===== config.mk =====
export PLATFORM = ihp-sg13g2
export DESIGN_NAME = fifo_sync_ctrl
export DESIGN_NICKNAME = d
export VERILOG_FILES = /design/src/rtl/fifo_sync_ctrl.sv
export SDC_FILE = /design/constraint.sdc
export NUM_CORES = 1
export LEC_CHECK = 0
export BUFFER_PORTS_ARGS = -buffer_cell sg13g2_buf_2
export CAP_MARGIN = 20
export CORE_MARGIN = 25
export CORE_UTILIZATION = 50
export CTS_CLUSTER_DIAMETER = 30
export CTS_CLUSTER_SIZE = 4
export DETAILED_ROUTE_END_ITERATION = 6
export HOLD_SLACK_MARGIN = 0.1
export PLACE_DENSITY = 0.69
export SETUP_SLACK_MARGIN = 0.5
export SYNTH_ARGS = -nofsm -noshare
export SYNTH_HDL_FRONTEND = slang
export SYNTH_SLANG_ARGS = --single-unit

===== constraint.sdc =====
create_clock -name wclk -period 4.93 [get_ports wclk]
set_input_delay 0.2465 -clock wclk [delete_from_list [all_inputs] [get_ports wclk]]
set_output_delay 0.2465 -clock wclk [all_outputs]
set_load 0.005 [all_outputs]

===== src/rtl/fifo_sync_ctrl.sv =====
// fifo_sync_ctrl
// Single-clock pointer and flag controller for a dual-port FIFO storage array.
// Produces write/read addresses, full/empty, occupancy, almost flags and
// sticky overflow/underflow indications. Reads are first-word-fall-through:
// the array's rdata follows raddr combinationally, so the head entry is
// visible whenever rempty is low.
module fifo_sync_ctrl #(
    parameter int ADDR_LINES   = 8,
    parameter int AFULL_LEVEL  = 252,
    parameter int AEMPTY_LEVEL = 4
) (
    input  logic                  wclk,
    input  logic                  wrst,
    input  logic                  clr,
    input  logic                  winc,
    input  logic                  rinc,
    output logic [ADDR_LINES-1:0] waddr,
    output logic [ADDR_LINES-1:0] raddr,
    output logic                  wfull,
    output logic                  rempty,
    output logic                  walmost_full,
    output logic                  ralmost_empty,
    output logic [ADDR_LINES:0]   count,
    output logic                  overflow,
    output logic                  underflow
);

    localparam int PW = ADDR_LINES + 1;
    localparam logic [PW-1:0] AFULL_CNT  = PW'(AFULL_LEVEL);
    localparam logic [PW-1:0] AEMPTY_CNT = PW'(AEMPTY_LEVEL);

    logic [PW-1:0] wptr_q, wptr_d;
    logic [PW-1:0] rptr_q, rptr_d;
    logic [PW-1:0] count_q, count_d;
    logic          wfull_q, wfull_d;
    logic          rempty_q, rempty_d;
    logic          walmost_full_q, walmost_full_d;
    logic          ralmost_empty_q, ralmost_empty_d;
    logic          overflow_q, overflow_d;
    logic          underflow_q, underflow_d;
    logic          push;
    logic          pop;

    // Next-state pointers and flags; flags come from the next pointers so they
    // are correct in the very cycle after a push/pop edge.
    always_comb begin
        push = winc & ~wfull_q;
        pop  = rinc & ~rempty_q;

        wptr_d      = wptr_q + PW'(push);
        rptr_d      = rptr_q + PW'(pop);
        overflow_d  = overflow_q  | (winc & wfull_q);
        underflow_d = underflow_q | (rinc & rempty_q);

        if (clr) begin
            wptr_d      = '0;
            rptr_d      = '0;
            overflow_d  = 1'b0;
            underflow_d = 1'b0;
        end

        count_d         = wptr_d - rptr_d;
        rempty_d        = (wptr_d == rptr_d);
        wfull_d         = (wptr_d[PW-1] != rptr_d[PW-1]) &&
                          (wptr_d[PW-2:0] == rptr_d[PW-2:0]);
        walmost_full_d  = (count_d >= AFULL_CNT);
        ralmost_empty_d = (count_d <= AEMPTY_CNT);
    end

    // State register with synchronous active-high reset.
    always_ff @(posedge wclk) begin
        if (wrst) begin
            wptr_q          <= '0;
            rptr_q          <= '0;
            count_q         <= '0;
            wfull_q         <= 1'b0;
            rempty_q        <= 1'b1;
            walmost_full_q  <= 1'b0;
            ralmost_empty_q <= 1'b1;
            overflow_q      <= 1'b0;
            underflow_q     <= 1'b0;
        end else begin
            wptr_q          <= wptr_d;
            rptr_q          <= rptr_d;
            count_q         <= count_d;
            wfull_q         <= wfull_d;
            rempty_q        <= rempty_d;
            walmost_full_q  <= walmost_full_d;
            ralmost_empty_q <= ralmost_empty_d;
            overflow_q      <= overflow_d;
            underflow_q     <= underflow_d;
        end
    end

    assign waddr         = wptr_q[PW-2:0];
    assign raddr         = rptr_q[PW-2:0];
    assign count         = count_q;
    assign wfull         = wfull_q;
    assign rempty        = rempty_q;
    assign walmost_full  = walmost_full_q;
    assign ralmost_empty = ralmost_empty_q;
    assign overflow      = overflow_q;
    assign underflow     = underflow_q;

endmodule


==> results_dict.tcl, run 1 <==
set metrics [dict create \
    status "finished, final reports clean" \
    hold_viol 0 \
    crit_start "rptr_q[0]" \
    grt_pass1_vias 2149 \
    final_max_slew_viol_count 0 \
    muxShareOfSynthArea_pct 2.574 \
    drc 0 \
    hold_path_class "input port to flop" \
    rsz0062_at_grt "false" \
    skew_ns 0.005427 \
    r2r_slack_ns 2.72 \
    synth-xor-area-share_pct 12.01 \
    timing.setup.tns_ns 0 \
    cts-root-buf "buf_4" \
    worstMarginPinSlew_ns 0.2986 \
    synth_area_leaders "dfrbpq_1 (38%), xnor2_1 (9.6%), nor2_1 (8.1%)" \
    fin_nets 363 \
    setup_viol 0 \
    cts_setup_buffers 0 \
    synth_cells 297 \
    nWellTaps 0 \
    cts_sinks 33 \
    viasPerCell 5.736 \
    cap_violations 0 \
    die_h_um 142.0 \
    numCtsBuffers 9 \
    synth_top_area_share_pct 38.23 \
    std_cell_rows 23 \
    synth.distinct_cells 36 \
    io_buffers 35 \
    firstDrtPassIters 4 \
    n_fill_cell 469 \
    timing.rr.start "rptr_q[0]" \
    avgSynthCellArea_um2 14.24 \
    power_density_mw_per_mm2 110.4 \
    final_cell_count_no_fill 363 \
    drive_above_1_share_pct 15.43 \
    crit_type "flop to flop" \
    gp_congestion 0.4935 \
    synthesis.area_mm2 0.004229 \
    overflow 0 \
    cts_tree "built" \
    synthFlopType "dfrbpq_1" \
    irDropWorstVdd_v 0.001481 \
    worstSetupEndpoint "walmost_full" \
    start_util_pct 53.34 \
    multiInputGateArea_mm2 0.002319 \
    detail-route-antenna-nets 0 \
    vias 2082 \
    h-tree-depth 3 \
    p_leak_nw 207.7 \
    wl_um 7983 \
    wl_per_cell_um 21.99 \
    fin_crit_sh_pct 44.80 \
    synthTopCellsByCount "nor2_1 (47), dfrbpq_1 (33), xnor2_1 (28)" \
    hold_slack_ns 0.1996 \
    insertion_delay_ns 0.22 \
    relSlewSlack_pct 88.09 \
    grt.total_usage_pct 5.815 \
    synth_comb_area_leader "simple AND/OR/NAND/NOR gates" \
    ys_warn_count 1 \
    r2r-end "walmost_full" \
    die_x_um 142.0 \
    postPlaceCellArea_mm2 0.004625 \
    synthSimpleGateAreaFrac_pct 30.25 \
    grt_pass1_wl_um 13200 \
    antenna_cells 0 \
    drtIter0Drc 105 \
    worst_ep_required_time_ns 5.04 \
    hold_buffers 0 \
    regArea_mm2 0.001617 \
    post_cts_resized 0 \
    syn_to_final_growth_pct 13.34 \
    reg2reg_depth 11 \
    max_clock_freq_ghz 0.4528 \
    crit_arrival_ns 2.32 \
    hpwl_um 6509 \
    cts_buffer_depth 2 \
    boundaryPins 36 \
    fp.dieArea_mm2 0.02016 \
    fin_util_pct 60.46 \
    synth_compound_area_share_pct 9.992 \
    synth_seq_cells 33 \
    synth_largest_area_cell "dfrbpq_1" \
    antenna_found_initial 0 \
    cp_max_fo 7 \
    path_clk_slew_ns 0.04 \
    drv_fanout 0 \
    start_kind "flop" \
    period_needed_ns 2.208 \
    fp.coreArea_mm2 0.007929 \
    seq_area_frac_synth_pct 38.23 \
    fin_area_mm2 0.004794 \
    grt_max_degree 9 \
    cp-end-kind "flop" \
    synth_most_common_cell "nor2_1" \
    dp_cells 347 \
]
[metrics by stage]
stage          worst slack [ns]  total power [mW]
2_1_floorplan             3.066            0.3874
3_5_place_dp              2.741            0.3947
4_1_cts                   2.765            0.5329
6_report                  2.722            0.5291
5_1_grt                   2.475            0.5484
3_3_place_gp              2.823            0.3945
[how the worst min path moves through the flow]
stage	start	to	slack (ns)	cells after the start
floorplan	overflow	overflow	0.27	2
global placement	overflow	overflow	0.27	2
detailed placement	overflow	overflow	0.28	2
CTS	wrst	count[6]	0.19	2
global route	wrst	count[6]	0.19	2
finish	wrst	count[6]	0.20	2
[flip-flops by register name, indices dropped and copies added, names as in the netlist]
register and cells:
count 9, overflow 1, ralmost_empty 1, rempty 1, rptr_q 9, underflow 1, walmost_full 1, wfull 1
wptr_q 9
[where the power goes]
| group | internal [mW] | total [mW] | switching (mW) |
|---|---|---|---|
| sequential | 0.363 | 0.365 | 0.00137 |
| combinational | 0.00905 | 0.0263 | 0.0172 |
| clock | 0.0711 | 0.138 | 0.0671 |
[area by class of cell]
type                            instances  area share [%]
Tie cell                               33           4.996
Sequential cell                        33           33.72
Multi-Input combinational cell        225           48.37
Clock inverter                          7          0.7949
Inverter                               12           1.400
Timing Repair Buffer                   44           7.986
Clock buffer                            9           2.725
[kinds of logic after synthesis]
kind of cell | Yosys count
muxes | 6
DFF | 33
AOI/OAI and AO/OA | 42
and+or+nand+nor | 142
xor gates and xnor gates | 35
other | 1
buffers and inverters | 38
[routing by layer]
metal | wire length, um | track usage, % | up-vias
Metal5 | 2 | 0 | -
Metal4 | 190 | 0 | 2
Metal3 | 3652 | 9.143 | 53
Metal2 | 4138 | 14.76 | 910
Metal1 | - | - | 1117
[worst max-delay path: stages, from the launching register on]
cell and delay [ns]:
dfrbpq_1 0.26, nand3b_1 0.29, nor3_2 0.20, xnor2_1 0.23, o21ai_1 0.13, nor4_1 0.18, or4_2 0.18, a21o_2 0.12
nand2_2 0.06, xnor2_1 0.13, nor4_1 0.18, a21o_1 0.14
[cells in the final DEF, fill, tap and decap left out]
cell type,Yosys,layout
nor4_1,8,8
dfrbpq_1,33,33
nor3_1,14,14
a21oi_1,14,14
inv_2,1,1
mux2_1,6,6
and3_1,3,3
buf_1,23,9
a21o_2,1,1
buf_4,2,9
nor2b_1,6,6
a22oi_1,4,4
or2_1,5,5
nand2b_1,5,5
xor2_1,7,7
buf_2,0,35
nand3_1,11,11
nand2_1,17,17
nand4_1,7,7
a21oi_2,1,1
nor3_2,4,4
nand2b_2,1,1
a221oi_1,3,3
or4_1,1,1
or4_2,1,1
nor2b_2,1,1
inv_1,11,18
nand3b_1,2,2
and2_1,5,5
or3_1,2,2
tiehi,1,33
nor2_1,47,47
xnor2_1,28,28
o21ai_1,17,17
a21o_1,2,2
nand2_2,2,2
Note: power is estimated with default switching activity, not from simulation.
==> inputs of run 2 (changes only) <==
==> constraint.sdc (replaced) <==
create_clock -name wclk -period 2.29 [get_ports wclk]
set_input_delay 0.1145 -clock wclk [delete_from_list [all_inputs] [get_ports wclk]]
set_output_delay 0.1145 -clock wclk [all_outputs]
set_load 0.005 [all_outputs]
==> results_dict.tcl, run 2 (synthesized netlist as in run 1, its figures left out) <==
set metrics [dict create \
    status "finished, final reports clean" \
    hold_viol 0 \
    final_common_cell "nor2_1" \
    wl_metal4_um 346 \
    io_buffers 35 \
    power_density_mw_per_mm2 218.0 \
    p_leak_nw 185.4 \
    cts_buffer_depth 2 \
    r2r-end "walmost_full" \
    grt_max_degree 9 \
    max_clock_freq_ghz 0.5212 \
    power.switching_mw 0.1893 \
    cp_max_fo 5 \
    antenna_cells 0 \
    min_to "ralmost_empty" \
    period_needed_ns 1.919 \
    final_max_slew_viol_count 0 \
    std_cell_rows 23 \
    nWellTaps 0 \
    numCtsBuffers 9 \
    dp_cells 348 \
    start_util_pct 53.34 \
    worstMarginPinSlew_ns 0.2649 \
    overflow 0 \
    grt_pass1_wl_um 13540 \
    antenna_found_initial 0 \
    crit_type "flop to flop" \
    fin_crit_sh_pct 83.78 \
    postPlaceCellArea_mm2 0.004641 \
    die_x_um 142.0 \
    drt-metal2-wl_um 4656 \
    sw_frac_of_total_pct 16.44 \
    final_cell_count_no_fill 407 \
    p_clk_share_pct 25.9 \
    wl_um 8819 \
    comb_power_share_pct 5.9 \
    fin_util_pct 66.61 \
    path_clk_slew_ns 0.04 \
    irDropWorstVdd_v 0.002106 \
    fp.coreArea_mm2 0.007929 \
    wl_per_cell_um 21.67 \
    detail-route-antenna-nets 0 \
    internal-power_mw 0.9619 \
    fin_nets 407 \
    rsz0062_at_grt "true" \
    die_h_um 142.0 \
    grt_pass1_vias 2188 \
    timing.rr.start "wfull" \
    syn_to_final_growth_pct 24.88 \
    drv_fanout 0 \
    cts_tree "built" \
    worst_ep_required_time_ns 2.40 \
    r2r_slack_ns 0.37 \
    hpwl_um 6591 \
    grt.total_usage_pct 6.083 \
    drtIter0Drc 143 \
    firstDrtPassIters 4 \
    crit_arrival_ns 2.03 \
    wl_metal3_um 3816 \
    viasPerCell 5.649 \
    layout_common_cells "nor2_1 (44), buf_1 (43), buf_2 (41), tiehi (33), xnor2_1 (28)" \
    seq_power_share_pct 68.2 \
    insertion_delay_ns 0.23 \
    min_from "wrst" \
    hold_slack_ns 0.1557 \
    cp-end-kind "flop" \
    cts-root-buf "buf_4" \
    start_kind "flop" \
    gp_congestion 0.4962 \
    cts_sinks 33 \
    fp.dieArea_mm2 0.02016 \
    timing.setup.tns_ns 0 \
    drive_above_1_share_pct 20.88 \
    h-tree-depth 3 \
    min_path_cells 3 \
    boundaryPins 36 \
    skew_ns 0.006344 \
    setup_viol 0 \
    cap_violations 0 \
    drc 0 \
    vias 2299 \
    fin_area_mm2 0.005282 \
    reg2reg_depth 14 \
    hold_path_class "input port to flop" \
    relSlewSlack_pct 89.43 \
]
[run 2: cell count changes in the layout (fill, tap and decap cells not counted), moves of 2 or more]
cell and delta:
dlygate4sd3_1 +2, buf_1 +34, nor2_1 -3, nor3_1 -2, nor4_2 +6, dfrbpq_1 -6, nor3_2 +2, dfrbpq_2 +6
nor4_1 -6, nor2_2 +3, buf_2 +6
[run 2: critical path: stages, from the launching register on]
cell and delay [ns]:
dfrbpq_2 0.20, nand2b_2 0.15, nor3_2 0.13, buf_1 0.12, xnor2_1 0.19, nand3_1 0.15, o21ai_1 0.09, o21ai_1 0.14
buf_1 0.11, nand4_1 0.05, nand3_1 0.10, xor2_1 0.12, buf_1 0.10, nor2_2 0.03, a21o_1 0.12
[run 2: how the worst max path moves through the flow]
stage                     startpoint            end  slack, ns
after floorplan               rempty  ralmost_empty       0.51
after global placement     rptr_q[0]   walmost_full       0.31
after detailed placement   rptr_q[0]  ralmost_empty       0.20
after CTS                     rempty   walmost_full       0.40
after global routing           wfull  ralmost_empty       0.24
final                          wfull   walmost_full       0.37
[run 2: stage by stage]
stage	worst slack, ns	total power, mW
floorplan	0.5097	0.8343
global placement	0.3077	0.8509
detailed placement	0.1965	0.8517
CTS	0.4046	1.158
global route	0.2365	1.196
finish	0.3713	1.151
[run 2: power by group through the flow]
stage / logic [mW] / registers, mW / clock network [mW]
2_1_floorplan: 0.0410 / 0.793 / 0
3_3_place_gp: 0.0571 / 0.794 / 0
3_5_place_dp: 0.0575 / 0.794 / 0
4_1_cts: 0.0644 / 0.785 / 0.309
5_1_grt: 0.0762 / 0.785 / 0.336
6_report: 0.0679 / 0.785 / 0.298
[run 2: metal layers]
metal | share of wire [%] | vias up | GRT usage (%)
Metal1 | - | 1204 | -
Metal2 | 53 | 1025 | 15.67
Metal3 | 43 | 70 | 9.392
Metal4 | 3.9 | 0 | 0
Metal5 | 0 | - | 0
[run 2: cell type report]
cell class                      instances  area, um2
Inverter                               12      67.13
Timing Repair Buffer                   88      754.8
Tie cell                               33      239.5
Multi-Input combinational cell        225       2424
Fill cell                             436       2647
Sequential cell                        33       1628
Clock buffer                            9      130.6
Clock inverter                          7      38.10
[run 2: repair_timing]
action | in CTS | in global routing
hold buffers | 2 | 0
setup endpoints to repair | 8 | 8
pin swaps | 18 | 11
setup buffers | 24 | 17
gates resized for setup | 11 | 9
cloned | 0 | 0
endpoints found under the hold margin | 2 | 0
==> inputs of run 3 (changes only) <==
==> constraint.sdc (replaced) <==
create_clock -name wclk -period 1.8 [get_ports wclk]
set_input_delay 0.09 -clock wclk [delete_from_list [all_inputs] [get_ports wclk]]
set_output_delay 0.09 -clock wclk [all_outputs]
set_load 0.005 [all_outputs]
==> results_dict.tcl, run 3 (synthesized netlist as in run 1, its figures left out) <==
set metrics [dict create \
    grt_pass1_wl_um 14210 \
    cap_violations 0 \
    min_path_cells 3 \
    max_stage_delay_ns 0.25 \
    std_cell_rows 23 \
    max_clock_freq_ghz 0.5096 \
    period_needed_ns 1.962 \
    grt_pass1_vias 2376 \
    cp-end-kind "flop" \
    status "complete, but fails checks" \
    r2r-end "ralmost_empty" \
    irDropWorstVdd_v 0.003056 \
    antenna_cells 0 \
    hold_viol 0 \
    numCtsBuffers 9 \
    drc 0 \
    syn_to_final_growth_pct 34.32 \
    power_density_mw_per_mm2 257.1 \
    critPathSlowestCell "or4_2" \
    drv_fanout 0 \
    path_clk_slew_ns 0.04 \
    nWellTaps 0 \
    timing.rr.start "rempty" \
    fp.dieArea_mm2 0.02016 \
    worstSetupEndpoint "ralmost_empty" \
    start_util_pct 53.34 \
    p_leak_nw 163.9 \
    cts_tree "built" \
    viasPerCell 5.390 \
    firstDrtPassIters 4 \
    hpwl_um 7073 \
    wl_per_cell_um 20.08 \
    fp.coreArea_mm2 0.007929 \
    io_buffers 35 \
    insertion_delay_ns 0.22 \
    violations "negative setup slack" \
    skew_ns 0.004615 \
    die_x_um 142.0 \
    relSlewSlack_pct 88.13 \
    worst_ep_required_time_ns 1.90 \
    crit_arrival_ns 2.06 \
    cp_max_fo 4 \
    crit_type "flop to flop" \
    cts_buffer_depth 2 \
    fin_nets 449 \
    h-tree-depth 3 \
    fin_ws_ns -0.1625 \
    fin_crit_sh_pct 109.0 \
    path_cells "nand3b_1 -> buf_4 -> nor3_2 -> buf_1 -> xnor2_1 -> o21ai_1 -> buf_1 -> nor4_2 -> or4_2 -> a21o_2 -> nand2_2 -> xnor2_1 -> nand4_1 -> o21ai_1" \
    gp_congestion 0.4982 \
    rsz0062_at_grt "true" \
    final_common_cell "buf_1" \
    die_h_um 142.0 \
    detail-route-antenna-nets 0 \
    r2r_slack_ns -0.16 \
    hold_path_class "input port to flop" \
    wl_um 9018 \
    fin_total_pwr_mw 1.461 \
    final_max_slew_viol_count 0 \
    drive_above_1_share_pct 23.61 \
    reg2reg_depth 14 \
    grt.total_usage_pct 6.306 \
    n_fill_cell 420 \
    layout_common_cells "buf_1 (78), buf_2 (47), nor2_1 (36), tiehi (33), dfrbpq_1 (30)" \
    fin_util_pct 71.65 \
    cts-root-buf "buf_4" \
    grt_max_degree 9 \
    drtIter0Drc 182 \
    cts_sinks 33 \
    antenna_found_initial 0 \
    setup_viol 8 \
    start_kind "flop" \
    boundaryPins 36 \
    overflow 0 \
    worstMarginPinSlew_ns 0.2977 \
    vias 2420 \
    crit_start "rempty" \
]
## run 3: worst max-delay path, delay by kind of cell, from the launching register on
kind / cells / cell delay (ns)
AND/OR/NAND/NOR: 6 / 0.69
AO/OA/AOI/OAI: 3 / 0.42
buffers and inverters: 3 / 0.33
flip-flops: 1 / 0.19
XOR/XNOR: 2 / 0.22
## run 3: power breakdown
group          total (mW)  switching (mW)  internal [mW]
clock               0.372           0.178          0.194
combinational      0.0902          0.0550         0.0351
sequential          0.998         0.00233          0.996
total                1.46           0.235           1.23
## run 3: how the worst min path moves through the flow
stage,startpoint,endpoint
floorplan,wrst,wptr_q[6]
global placement,overflow,overflow
detailed placement,underflow,underflow
CTS,wrst,ralmost_empty
global route,wrst,ralmost_empty
finish,wrst,ralmost_empty
## run 3: cell type report
class / count / area [um2] / share of cell area (%)
flip-flops and latches: 33 / 1622 / 28.55
clock inverters: 7 / 38.10 / 0.6707
multi-input cells: 225 / 2497 / 43.95
clock buffers: 9 / 130.6 / 2.300
inverters: 12 / 67.13 / 1.182
tie cells: 33 / 239.5 / 4.216
repair buffers: 130 / 1087 / 19.13
## run 3: timing repair
action                                 4_1_cts  5_1_grt
gates resized for setup                     18       25
endpoints found under the hold margin        2        0
setup buffers                               10        7
pin swaps                                   21       22
setup endpoints to repair                   12       16
hold buffers                                 2        0
## run 3: metal layers
metal	global-route usage, %	up-vias	wire, um
Metal5	0	-	51
Metal4	0	4	336
Metal3	9.836	66	3815
Metal2	16.11	1065	4815
Metal1	-	1285	-
## run 3: through the flow
| step | hold slack, ns | setup slack, ns | area, um2 | TNS (ns) | cells |
|---|---|---|---|---|---|
| global placement | 0.2777 | -0.005596 | 5153 | -0.005714 | 414 |
| floorplan | 0.1481 | 0.02219 | 4478 | 0 | 329 |
| finish | 0.1194 | -0.1625 | 5681 | -0.6824 | 449 |
| detailed placement | 0.2773 | -0.07474 | 5153 | -0.2283 | 414 |
| global route | 0.1154 | -0.2745 | 5681 | -1.580 | 449 |
| CTS | 0.1065 | -0.07091 | 5510 | -0.1719 | 442 |
